**src/rtl/vec_register_file_pkg.sv**
```systemverilog
// Shared types and defaults for the vector register file.
// One vector is four independent lanes.
package vec_pkg;

    localparam int unsigned DEFAULT_DATA_WIDTH = 8;
    localparam int unsigned DEFAULT_NUM_REGS   = 8;
    localparam int unsigned DEFAULT_SEL_W      = $clog2(DEFAULT_NUM_REGS);
    localparam int unsigned VEC_LANES          = 4;

    typedef logic [DEFAULT_DATA_WIDTH-1:0] lane_t;
    typedef lane_t [VEC_LANES-1:0] vec_t;
    typedef logic [DEFAULT_SEL_W-1:0] reg_sel_t;

endpackage

```
**src/rtl/vec_register_file_read_port.sv**
```systemverilog
// Combinational NUM_REGS-to-1 vector multiplexer.
// It is used for each read port of the register file.
module vec_read_port
    import vec_pkg::*;
#(
    parameter int unsigned DATA_WIDTH = DEFAULT_DATA_WIDTH,
    parameter int unsigned NUM_REGS   = DEFAULT_NUM_REGS,
    localparam int unsigned SEL_W     = $clog2(NUM_REGS)
) (
    input  logic [NUM_REGS-1:0][VEC_LANES-1:0][DATA_WIDTH-1:0] regs_i,
    input  logic [SEL_W-1:0]                                   sel_i,
    output logic [VEC_LANES-1:0][DATA_WIDTH-1:0]               data_o
);

    // NUM_REGS is a power of two, so every select value is in range.
    always_comb begin
        data_o = regs_i[sel_i];
    end

endmodule

```
**src/rtl/vec_register_file.sv**
```systemverilog
// Vector register file: two combinational read ports, one synchronous write port.
// There is no write-through bypass; written data appears after the capturing edge.
module vec_register_file
    import vec_pkg::*;
#(
    parameter int unsigned DATA_WIDTH = DEFAULT_DATA_WIDTH,
    parameter int unsigned NUM_REGS   = DEFAULT_NUM_REGS,
    localparam int unsigned SEL_W     = $clog2(NUM_REGS)
) (
    input  logic                  clk,
    input  logic                  reset,
    input  logic                  regWrEn,
    input  logic [SEL_W-1:0]      rSel1,
    input  logic [SEL_W-1:0]      rSel2,
    input  logic [SEL_W-1:0]      regToWrite,
    input  logic [DATA_WIDTH-1:0] regWriteData_0,
    input  logic [DATA_WIDTH-1:0] regWriteData_1,
    input  logic [DATA_WIDTH-1:0] regWriteData_2,
    input  logic [DATA_WIDTH-1:0] regWriteData_3,
    output logic [DATA_WIDTH-1:0] reg1Out_0,
    output logic [DATA_WIDTH-1:0] reg1Out_1,
    output logic [DATA_WIDTH-1:0] reg1Out_2,
    output logic [DATA_WIDTH-1:0] reg1Out_3,
    output logic [DATA_WIDTH-1:0] reg2Out_0,
    output logic [DATA_WIDTH-1:0] reg2Out_1,
    output logic [DATA_WIDTH-1:0] reg2Out_2,
    output logic [DATA_WIDTH-1:0] reg2Out_3
);

    logic [NUM_REGS-1:0][VEC_LANES-1:0][DATA_WIDTH-1:0] regs_d, regs_q;
    logic [VEC_LANES-1:0][DATA_WIDTH-1:0]               wr_vec;
    logic [VEC_LANES-1:0][DATA_WIDTH-1:0]               rd1_vec, rd2_vec;

    always_comb begin
        wr_vec[0] = regWriteData_0;
        wr_vec[1] = regWriteData_1;
        wr_vec[2] = regWriteData_2;
        wr_vec[3] = regWriteData_3;
    end

    always_comb begin
        regs_d = regs_q;
        if (regWrEn) begin
            regs_d[regToWrite] = wr_vec;
        end
    end

    always_ff @(posedge clk or posedge reset) begin
        if (reset) begin
            regs_q <= '0;
        end else begin
            regs_q <= regs_d;
        end
    end

    vec_read_port #(
        .DATA_WIDTH(DATA_WIDTH),
        .NUM_REGS  (NUM_REGS)
    ) u_read_port1 (
        .regs_i(regs_q),
        .sel_i (rSel1),
        .data_o(rd1_vec)
    );

    vec_read_port #(
        .DATA_WIDTH(DATA_WIDTH),
        .NUM_REGS  (NUM_REGS)
    ) u_read_port2 (
        .regs_i(regs_q),
        .sel_i (rSel2),
        .data_o(rd2_vec)
    );

    always_comb begin
        reg1Out_0 = rd1_vec[0];
        reg1Out_1 = rd1_vec[1];
        reg1Out_2 = rd1_vec[2];
        reg1Out_3 = rd1_vec[3];
        reg2Out_0 = rd2_vec[0];
        reg2Out_1 = rd2_vec[1];
        reg2Out_2 = rd2_vec[2];
        reg2Out_3 = rd2_vec[3];
    end

endmodule

```
**config.mk**
```make
export PLATFORM = ihp-sg13g2
export DESIGN_NAME = vec_register_file
export DESIGN_NICKNAME = d
export VERILOG_FILES = /design/src/rtl/vec_register_file_pkg.sv /design/src/rtl/vec_register_file_read_port.sv /design/src/rtl/vec_register_file.sv
export SDC_FILE = /design/constraint.sdc
export NUM_CORES = 1
export LEC_CHECK = 0
export ABC_AREA = 1
export BUFFER_PORTS_ARGS = -buffer_cell sg13g2_buf_2
export CAP_MARGIN = 40
export CORE_MARGIN = 35
export CORE_UTILIZATION = 47
export CTS_CLUSTER_SIZE = 7
export DETAILED_ROUTE_END_ITERATION = 16
export PLACE_DENSITY_LB_ADDON = 0.3
export RECOVER_POWER = 50
export REMOVE_ABC_BUFFERS = 1
export SYNTH_ARGS = -nofsm -noshare
export SYNTH_HDL_FRONTEND = slang
export SYNTH_SLANG_ARGS = --single-unit
```
**constraint.sdc**
```tcl
create_clock -name clk -period 15.3 [get_ports clk]
set_input_delay 4.59 -clock clk [delete_from_list [all_inputs] [get_ports clk]]
set_output_delay 4.59 -clock clk [all_outputs]
set_load 0.02 [all_outputs]
```
== After elaboration in Yosys (flattened, before gate mapping) ==
Index checks and enable logic that the tools add are counted.

* Input port bits: 44
* Register bits: 256
* Output and inout port bits: 64
* Logic and storage cells: 44

* Mux-type cells: 7
* Reduce and logical (&&, ||, !) cells: 1
* Order comparisons: 4

{| class="wikitable"
|+ Operator list
! kind !! number
|-
| bitwise mux 256 bit || 1
|-
| binary-select mux 32 bit (select 3 bit) || 2
|-
| demux 32 bit (select 3 bit) || 1
|-
| two-way mux 32 bit || 3
|-
| less-than comparator 3 x 4 -> 1 bit, second input constant || 3
|-
| >= comparator 3 x 1 -> 1 bit, second input constant || 1
|-
| logical AND 1 bit || 1
|}

== Depth between registers and ports, before layout ==
Gate-level depths: netlist of the first run.

* Depth in word-level cells: 5
* Gate-level depth with buffers: 9
* Depth with buffers taken out: 6

== By module ==
From an unflattened synthesis of the first run, not the netlist that was laid out.

* Cell total of the unflattened synthesis: 2729
* Area total of the unflattened synthesis: 35542.3 um2

{| class="wikitable"
|+ By module, submodules not included
! module !! cells each !! instances !! sequential area each (um2) !! area each (um2)
|-
| vec_register_file || 1153 || 1 || 12541.1 || 20515.4
|-
| vec_read_port || 788 || 2 || 0.0 || 7513.4
|}

== Worst setup path after synthesis of the first run ==
No wires, ideal clock.

* Kind: input to output
* From: in rSel2[2]
* To: out reg2Out_3[5]
* Setup slack: 5592 ps
* Required time: 10710 ps
* Cell stages on the path: 9
* Arrival: 5118 ps
* Path buffers: 3
* Cell sequence: buf_16 -> inv_8 -> buf_16 -> buf_8 -> nand2_1 -> nand3_1 -> nand2_1 -> nand2_1 -> nand2_1

* Longest elaborated chain between the ends: 2

{| class="wikitable"
|+ Ends and longest elaborated chain
! item !! RTL line !! text
|-
| from (decl) || vec_register_file.sv:14 || <nowiki>input logic [SEL_W-1:0] rSel2,</nowiki>
|-
| binary-select mux 32 bit (select 3 bit) || vec_register_file_read_port.sv:17 || <nowiki>data_o = regs_i[sel_i];</nowiki>
|-
| two-way mux 32 bit (implied by the code) || vec_register_file_read_port.sv:17 ||
|-
| to (decl) || vec_register_file.sv:27 || <nowiki>output logic [DATA_WIDTH-1:0] reg2Out_3</nowiki>
|}

No other way between the ends. The select of a mux whose other input is x is not followed.

== Final worst setup path of the first run ==
* From: in rSel2[2]
* To: out reg2Out_0[1]

* Longest elaborated chain between the ends: 2

{| class="wikitable"
|+ Ends and longest elaborated chain
! item !! RTL line !! text
|-
| binary-select mux 32 bit (select 3 bit) || vec_register_file_read_port.sv:17 ||
|-
| two-way mux 32 bit (implied by the code) || vec_register_file_read_port.sv:17 ||
|-
| to (decl) || vec_register_file.sv:24 || <nowiki>output logic [DATA_WIDTH-1:0] reg2Out_0,</nowiki>
|}

No other way between the ends. The select of a mux whose other input is x is not followed.

==> summary.txt, run 1 <==
Status
  • Status: completed

Pwr
  • Power share of the combinational group: between 10% and 20%
  • Sw Share: between 20% and 30%
  • Pwr Density: 64.84 nW/um^2
  • Lkg Pwr: 2186 nW
  • Internal power: between 1.5 and 2 mW
  • Worst vdd ir: ~0.0029 V
  • Net switching power: approximately 470 uW
  • Pwr Total: about 2.1 mW
  • Clock Power Share: 31.1%
  • Sequential fraction of design power: a little over half

Placed design
  • Place WS: approximately 4.4 ns
  • Placed cells: ~2600
  • HPWL Detailed: 53700 um
  • Placer Congestion: roughly 0.5
  • I/O Buffers: around 110

Floorplanning
  • # rows: 67
  • Die H: roughly 330 um
  • Initial Utilization: a little under half
  • Die area: 106400 um^2
  • N_taps: 0
  • Ports: 108
  • DIE WIDTH: 326.2 um
  • Core Footprint: between 60000 and 70000 um^2

GRT
  • Total GRT Usage: 8.144%
  • Vias in the first global route: 15280
  • GRT overflow: 0
  • GRT Metal2 Usage: between 10% and 20%
  • Initial antenna violation count: 0
  • Busiest grt layer: Metal2
  • Largest net degree at the start of global routing: 9
  • Metal3 usage: a little over an eighth
  • First-pass GRT wire length: about 110000 um
  • Metal4 usage: less than 1%

Final layout
  • Max reg flops: between 200 and 300
  • Share of cells above drive strength 1: slightly above 6%
  • FILL cells: 4006
  • Number of cells in the finished layout apart from fillers: between 2000 and 3000
  • Number of inserted diodes: 0
  • P&R area growth vs syn: 3.587%
  • Final nets: around 2600
  • Top flop regs: regs_q: 256 flops
  • Reg with most FFs: regs_q

Clock tree
  • Post-CTS Resized: 0
  • CTS clk-pin slew, worst paths: ~0.020 ns
  • H-tree levels: 3
  • CTS root buf: buf_8
  • Clock buffer depth: 3
  • CTS Hold Bufs: 0
  • Worst-Skew Late Latency: around 0.30 ns
  • Setup repair bufs after CTS: 0
  • TritonCTS clock tree: done
  • CTS Sinks: between 200 and 300
  • Total CTS buffers: 46

Setup path
  • Critical Path AT: around 6.4 ns
  • RR Endpoint: regs_q[249]$_DFFE_PP0P_
  • Reg2Reg Launch Point: regs_q[249]$_DFFE_PP0P_
  • Worst R2R Setup Slack: 14.82 ns
  • CP Launch Point: rSel2[2]
  • Setup crit end: reg2Out_0[1]
  • Largest fanout on the critical path: 8
  • Crit path capture type: output port
  • Kind of start point of the critical path: input pin
  • Worst R2R Path Depth: 2
  • WP data required: between 10 and 15 ns
  • Worst setup path category: in2out

Logic synthesis
  • Synth top area share: about 40%
  • Seq/Total Area, Yosys: approximately 41%
  • Gate Count Post-Synth: around 2400
  • Synthesized area per cell: around 13 um^2
  • Mapped cell area: 30860 um^2
  • Warnings, synthesis: 1
  • #FFs+latches synth: between 200 and 300
  • Top cell type by total area after synthesis: dfrbpq_1
  • Synth cell types: 18
  • Synth area leaders: dfrbpq_1, nand2_1, o21ai_1

Timing
  • Setup WS post-layout: 4.356 ns
  • Sum of negative setup slack: 0 ns
  • Final Slew Violations: 0
  • Achievable frequency: 0.09138 GHz
  • Fin crit period: between 10 and 15 ns
  • Final setup vio count: 0
  • Slew @ Worst Pin: between 0.3 and 0.4 ns
  • Slew margin rel.: between 80% and 90%
  • Endpoints failing hold: 0
  • Part of the cycle the worst path needs: between 70% and 80%
  • Unrepaired setup endpoints after global routing: false
  • Hold slack: around 0.28 ns
  • Worst Skew: 0 ns
  • Max-fanout violation count: 0

Detailed routing
  • Vias: 15620
  • DR iter-0 viols: between 800 and 900
  • DRT antenna net count: 0
  • Avg Vias per Cell: 5.992
  • Post-route DRC: 0
  • Routed WL: around 70000 um
  • WL/cell: about 26 um
  • DRT Pass-1 Iters: 4

Worst hold path
  • Hold crit path type: reg2reg

Flow run
  • Max-cap violations: 0
worst max-delay path, stage by stage:
cell and delay, ns:
buf_2 0.09, buf_1 0.20, buf_1 0.23, buf_1 0.19
buf_1 0.20, buf_1 0.21, buf_1 0.19, nor2_1 0.06
nor2b_1 0.06, nand2_1 0.06, nand2_1 0.04, nand2_1 0.05
nand2_1 0.06, buf_2 0.11
cell type report:
cell class / count / area [um^2] / share of cell area, %
Multi-Input combinational cell: 1678 / 13120 / 41.04
Sequential cell: 256 / 12540 / 39.24
Timing Repair Buffer: 358 / 2787 / 8.719
Clock buffer: 50 / 2050 / 6.415
Inverter: 264 / 1466 / 4.587
stage by stage:
| stage | utilization [%] | cell area [um^2] |
|---|---|---|
| finish | 49.33 | 31960 |
| global route | 49.33 | 31960 |
| CTS | 49.40 | 32010 |
| detailed placement | 46.23 | 29960 |
| global placement | 46.23 | 29960 |
| floorplan | - | 27160 |
per-layer routing:
layer   routed length (um)  part of all wire (%)  up-vias
Metal1                   -                     -     7909
Metal4                2919                   4.3        6
Metal2               34830                    51     7205
Metal3               30440                    45      496
Metal5                  17                 0.025        -
logic make-up after synthesis:
kind of cell           share of synthesized area (%)
flip-flops                                     40.64
AND/OR/NAND/NOR                                35.11
buffers and inverters                          16.72
AO/OA/AOI/OAI                                  7.527
synth_stat cells:
library cell,n
nor2_1,64
buf_2,17
nand2b_2,1
nand3_1,192
buf_8,60
buf_4,37
inv_8,2
o21ai_1,256
nor2b_2,3
inv_2,2
buf_1,6
nor2b_1,64
nand2_1,1091
dfrbpq_1,256
inv_1,260
nand2_2,5
nor2_2,2
buf_16,34
power by group through the flow:
stage / sequential (mW) / combinational, mW / clock, mW
floorplan: 1.11 / 0.209 / 0
global placement: 1.11 / 0.312 / 0
detailed placement: 1.11 / 0.321 / 0
CTS: 1.11 / 0.324 / 0.643
global route: 1.11 / 0.367 / 0.668
finish: 1.11 / 0.323 / 0.644
placed cells by master (no fill, tap or decap), drive strengths merged:
master  instances
o21ai         256
nand3         192
dfrbpq        256
nor2           66
nor2b          67
nand2        1096
nand2b          1
buf           408
inv           264
how the worst min path moves through the flow:
stage                                        from                      end  cells past startpoint
after floorplan             regs_q[0]$_DFFE_PP0P_    regs_q[0]$_DFFE_PP0P_                      2
after global placement     regs_q[27]$_DFFE_PP0P_   regs_q[27]$_DFFE_PP0P_                      2
after detailed placement  regs_q[210]$_DFFE_PP0P_  regs_q[210]$_DFFE_PP0P_                      2
after CTS                 regs_q[210]$_DFFE_PP0P_  regs_q[210]$_DFFE_PP0P_                      2
after global routing        regs_q[9]$_DFFE_PP0P_    regs_q[9]$_DFFE_PP0P_                      2
final                     regs_q[133]$_DFFE_PP0P_  regs_q[133]$_DFFE_PP0P_                      2
Power figures use the tool's default switching activity.
==> run 2: changes to the inputs <==
--- a/config.mk
+++ b/config.mk
@@ -5,7 +5,7 @@
 export SDC_FILE = /design/constraint.sdc
 export NUM_CORES = 1
 export LEC_CHECK = 0
-export ABC_AREA = 1
+export ABC_AREA = 0
 export BUFFER_PORTS_ARGS = -buffer_cell sg13g2_buf_2
 export CAP_MARGIN = 40
 export CORE_MARGIN = 35
==> constraint.sdc (replaced) <==
create_clock -name clk -period 9.2 [get_ports clk]
set_input_delay 2.76 -clock clk [delete_from_list [all_inputs] [get_ports clk]]
set_output_delay 2.76 -clock clk [all_outputs]
set_load 0.02 [all_outputs]
==> summary.txt, run 2 <==
Pwr
  • Lkg Pwr: 1720 nW
  • Pwr Density: between 100 and 150 nW/um^2
  • Worst vdd ir: slightly above 0.003 V

Setup path
  • CP max stage cell: buf_1
  • Most used cell, CP: buf_1
  • Crit-path max cell delay: 0.31 ns
  • Worst R2R Path Depth: 1
  • Largest fanout on the critical path: 8
  • Critical Path AT: 4.34 ns
  • Reg2Reg Launch Point: regs_q[111]$_DFFE_PP0P_
  • RR Endpoint: regs_q[111]$_DFFE_PP0P_
  • CP cell instances: buf_2, buf_1, buf_1, buf_1, mux4_1, mux2_1, buf_2
  • WP data required: roughly 6.4 ns
  • Worst setup path category: in2out
  • Kind of start point of the critical path: input pin
  • Crit path capture type: output port
  • Worst R2R Setup Slack: about 9 ns

Placed design
  • HPWL Detailed: approximately 35000 um
  • Post-DP Area: roughly 25000 um^2
  • Place WS: approximately 2.1 ns
  • I/O Buffers: about 110
  • Placer Congestion: about 0.53

Timing
  • Fin crit period: between 7 and 8 ns
  • Achievable frequency: between 0.1 and 0.15 GHz
  • Final Slew Violations: 0
  • Setup WS post-layout: about 2.1 ns
  • Slew @ Worst Pin: between 0.8 and 0.9 ns
  • Endpoints failing hold: 0
  • Part of the cycle the worst path needs: 77.21%
  • Sum of negative setup slack: 0 ns
  • Worst Skew: 0 ns
  • Unrepaired setup endpoints after global routing: false
  • Max-fanout violation count: 0
  • Slew margin rel.: between 60% and 70%
  • Final setup vio count: 0

Logic synthesis
  • Ys flop type: dfrbpq_1
  • Gate Count Post-Synth: 816
  • #FFs+latches synth: between 200 and 300
  • Synth top area share: roughly half
  • Warnings, synthesis: 1
  • Synthesized area per cell: between 30 and 40 um^2
  • Synth cell types: 18
  • Seq/Total Area, Yosys: about half
  • Top cell type by total area after synthesis: dfrbpq_1
  • Mapped cell area: 24590 um^2
  • Synth area leaders: dfrbpq_1, mux2_1, mux4_1
  • Top-count cell post-synth: mux2_1
  • Post-synth top cells: mux2_1, dfrbpq_1, mux4_1

Worst hold path
  • Hold crit path type: reg2reg
  • WHS Path Cells: 1
  • Hold wc startpoint: regs_q[78]$_DFFE_PP0P_
  • Hold EP: regs_q[78]$_DFFE_PP0P_

Final layout
  • Number of inserted diodes: 0
  • Top flop regs: regs_q: 256 flops
  • Multi-input logic area: 10810 um^2
  • Final nets: approximately 1000
  • Post-layout util: between 50% and 60%
  • Max reg flops: around 260
  • Fin area: ~27000 um^2
  • Share of cells above drive strength 1: around 16%
  • Commonest non-fill, non-tap cells in the layout: mux2_1, dfrbpq_1, mux4_1, buf_1, buf_2
  • P&R area growth vs syn: 10.98%
  • FILL cells: around 2500
  • FF+latch area: between 10000 and 15000 um^2
  • Reg with most FFs: regs_q
  • Commonest non-fill, non-tap cell in the layout: mux2_1

Clock tree
  • Post-CTS Resized: 0
  • TritonCTS clock tree: done
  • H-tree levels: 3
  • CTS Hold Bufs: 0
  • Total CTS buffers: 46
  • CTS root buf: buf_8
  • Clock buffer depth: 3
  • Worst-Skew Late Latency: around 0.30 ns
  • Setup repair bufs after CTS: 0
  • CTS clk-pin slew, worst paths: approximately 0.020 ns
  • CTS Sinks: between 200 and 300

Flow run
  • Max-cap violations: 0

Floorplanning
  • Die area: between 80000 and 90000 um^2
  • N_taps: 0
  • Die H: 298.8 um
  • Ports: 108
  • Core Footprint: between 50000 and 60000 um^2
  • Initial Utilization: about half
  • DIE WIDTH: roughly 300 um
  • # rows: 59

Detailed routing
  • Routed WL: roughly 47000 um
  • DRT Pass-1 Iters: 4
  • Metal2 WL: 23430 um
  • Vias: 7553
  • DRT antenna net count: 0
  • Post-route DRC: 0
  • DR iter-0 viols: about 250
  • Avg Vias per Cell: roughly 7.5
  • Routed length on Metal4: around 250 um
  • Metal3 WL: between 20000 and 25000 um
  • WL/cell: ~47 um

GRT
  • Total GRT Usage: slightly below 7%
  • Initial antenna violation count: 0
  • Largest net degree at the start of global routing: 9
  • First-pass GRT wire length: 70430 um
  • Vias in the first global route: ~8600
  • GRT overflow: 0

Status
  • Status: completed
run 2: changes by cell type in the layout (fill, tap and decap cells not counted), moves of 2 or more:
cell | previous run | this run
nand2_1 | 1095 | 2
mux2_1 | 0 | 318
inv_1 | 260 | 2
o21ai_1 | 256 | 0
nand3_1 | 192 | 0
buf_1 | 254 | 126
mux4_1 | 0 | 128
nor2_1 | 66 | 1
nor2b_1 | 67 | 2
buf_2 | 104 | 107
inv_2 | 2 | 0
inv_8 | 2 | 0
mux2_2 | 0 | 2
run 2: layout make-up:
type / count / area share [%]
clock buffer: 50 / 7.512
timing repair buffer: 233 / 6.907
inverter: 2 / 0.03989
multi-input combinational: 460 / 39.59
sequential: 256 / 45.95
run 2: cell families (layout without fill, tap and decap cells):
| kind of cell | Yosys count | count (layout) | synth area share [%] |
|---|---|---|---|
| buf+inv | 100 | 285 | 4.958 |
| simple gates | 12 | 12 | 0.5976 |
| mux | 448 | 448 | 43.45 |
| flops | 256 | 256 | 50.99 |
run 2: worst max-delay path by stage:
stage               cells past startpoint                    end      from
floorplan                               1  regs_q[0]$_DFFE_PP0P_     reset
global placement                        7           reg2Out_0[6]  rSel2[1]
detailed placement                      7           reg2Out_0[6]  rSel2[1]
CTS                                     7           reg2Out_0[6]  rSel2[1]
global route                            7           reg2Out_0[6]  rSel2[1]
finish                                  7           reg2Out_2[6]  rSel2[1]
run 2: per-layer routing:
layer | track usage (%) | vias up | part of all wire [%]
Metal1 | - | 3853 | -
Metal2 | 15.13 | 3652 | 49
Metal3 | 12.45 | 48 | 50
Metal4 | 0 | 0 | 0.52
Metal5 | 0 | - | 0
run 2: power by group:
part | internal [mW] | total [mW] | switching [mW]
clock | 0.708 | 1.05 | 0.345
combinational | 0.331 | 0.544 | 0.214
sequential | 1.81 | 1.93 | 0.119
total | 2.85 | 3.52 | 0.677
run 2: through the flow:
| stage | cells | hold slack, ns | total power, mW |
|---|---|---|---|
| 5_1_grt | 1001 | 0.3330 | 3.634 |
| 4_1_cts | 1001 | 0.3288 | 3.540 |
| 3_3_place_gp | 951 | 0.3185 | 2.478 |
| 6_report | 1001 | 0.3262 | 3.525 |
| 2_1_floorplan | 718 | 0.3085 | 2.299 |
| 3_5_place_dp | 951 | 0.3222 | 2.487 |
run 2: critical path: cells and delay by family:
kind	cells	cell delay (ns)
multiplexers	2	0.44
buffers and inverters	5	1.13
==> run 3: changes to the inputs <==
==> constraint.sdc (replaced) <==
create_clock -name clk -period 5.9 [get_ports clk]
set_input_delay 1.77 -clock clk [delete_from_list [all_inputs] [get_ports clk]]
set_output_delay 1.77 -clock clk [all_outputs]
set_load 0.02 [all_outputs]
==> summary.txt, run 3 (same netlist as run 2, synthesis figures left out) <==
Timing
  • Fin crit period: ~4.8 ns
  • Final Slew Violations: 0
  • Part of the cycle the worst path needs: between 80 and 90%
  • Achievable frequency: about 0.21 GHz
  • Sum of negative setup slack: 0 ns
  • Hold slack: 0.3259 ns
  • Setup WS post-layout: about 1.1 ns
  • Endpoints failing hold: 0
  • Final setup vio count: 0
  • Slew margin rel.: around two thirds
  • Worst Skew: 0 ns
  • Max-fanout violation count: 0
  • Unrepaired setup endpoints after global routing: false
  • Slew @ Worst Pin: roughly 0.82 ns

Detailed routing
  • DRT Pass-1 Iters: 4
  • Vias: around 7600
  • Avg Vias per Cell: about 7.6
  • Post-route DRC: 0
  • Routed WL: 48480 um
  • DR iter-0 viols: 274
  • WL/cell: a little under 50 um
  • DRT antenna net count: 0

Floorplanning
  • Ports: about 110
  • Initial Utilization: just under 50%
  • # rows: slightly below 60
  • Die area: roughly 89000 um^2
  • DIE WIDTH: 298.8 um
  • Core Footprint: between 50000 and 60000 um^2
  • Die H: about 300 um
  • N_taps: 0

Final layout
  • FILL cells: around 2500
  • Fin area: roughly 27000 um^2
  • Final nets: ~1000
  • Number of cells in the finished layout apart from fillers: between 1000 and 1500
  • Commonest non-fill, non-tap cell in the layout: mux2_1
  • Top flop regs: regs_q: 256 flops
  • Share of cells above drive strength 1: 16.58%
  • P&R area growth vs syn: 11.27%
  • Commonest non-fill, non-tap cells in the layout: mux2_1, dfrbpq_1, mux4_1, buf_1, buf_2
  • Number of inserted diodes: 0
  • Reg with most FFs: regs_q
  • Max reg flops: 256
  • Post-layout util: between 50% and 60%

GRT
  • Total GRT Usage: roughly 7.0%
  • GRT overflow: 0
  • Largest net degree at the start of global routing: 9
  • Initial antenna violation count: 0
  • First-pass GRT wire length: 71470 um
  • Vias in the first global route: 8704

Placed design
  • Placer Congestion: about 0.53
  • Place WS: 1.114 ns
  • HPWL Detailed: ~36000 um
  • I/O Buffers: between 100 and 150
  • Placed cells: about 960
  • Post-DP Area: 25350 um^2

Setup path
  • Kind of start point of the critical path: input pin
  • Crit path capture type: output port
  • Critical Path AT: between 2 and 3 ns
  • Worst R2R Path Depth: 1
  • Worst setup path category: in2out
  • Largest fanout on the critical path: 8
  • WP data required: around 4.1 ns

Clock tree
  • Clock buffer depth: 3
  • TritonCTS clock tree: done
  • Total CTS buffers: 46
  • CTS clk-pin slew, worst paths: 0.02 ns
  • Setup repair bufs after CTS: 0
  • Post-CTS Resized: 0
  • H-tree levels: 3
  • Worst-Skew Late Latency: 0.30 ns
  • CTS Sinks: around 260
  • CTS Hold Bufs: 0
  • CTS root buf: buf_8

Worst hold path
  • Hold crit path type: reg2reg
  • WHS Path Cells: 1

Pwr
  • Worst vdd ir: roughly 0.0016 V
  • Lkg Pwr: 1707 nW
  • Pwr Total: 5.506 mW
  • Pwr Density: ~200 nW/um^2

Status
  • Status: completed

Flow run
  • Max-cap violations: 0
run 3: critical path, cell delays in order:
cell and delay [ns]:
buf_2 0.11, buf_1 0.30, buf_2 0.28, mux4_1 0.28
mux2_1 0.13, buf_2 0.11
run 3: worst paths after layout:
| check | startpoint | end | slack, ns |
|---|---|---|---|
| max in group asynchronous | reset | regs_q[172]$_DFFE_PP0P_ | 2.79 |
| max reg2reg | regs_q[100]$_DFFE_PP0P_ | regs_q[100]$_DFFE_PP0P_ | 5.43 |
| min | regs_q[17]$_DFFE_PP0P_ | regs_q[17]$_DFFE_PP0P_ | 0.33 |
| max | rSel1[1] | reg1Out_2[6] | 1.14 |
| min in group asynchronous | reset | regs_q[121]$_DFFE_PP0P_ | 1.80 |
| min reg2reg | regs_q[17]$_DFFE_PP0P_ | regs_q[17]$_DFFE_PP0P_ | 0.33 |
run 3: final cells by class:
cell class	count	area, um^2	area share, %
flip-flops and latches	256	12540	45.83
multi-input cells	460	10810	39.50
clock buffers	50	2050	7.492
repair buffers	239	1954	7.141
inverters	2	10.89	0.03978
run 3: report_power, final:
| part | switching [mW] | internal, mW |
|---|---|---|
| clock network | 0.545 | 1.10 |
| logic | 0.334 | 0.516 |
| registers | 0.186 | 2.82 |
| total | 1.07 | 4.44 |
run 3: metal layers:
metal,vias to the layer above,wire length (um),GRT usage (%)
Metal4,0,235,0
Metal3,39,24520,12.77
Metal5,-,0,0
Metal2,3739,23720,15.40
Metal1,3864,-,-
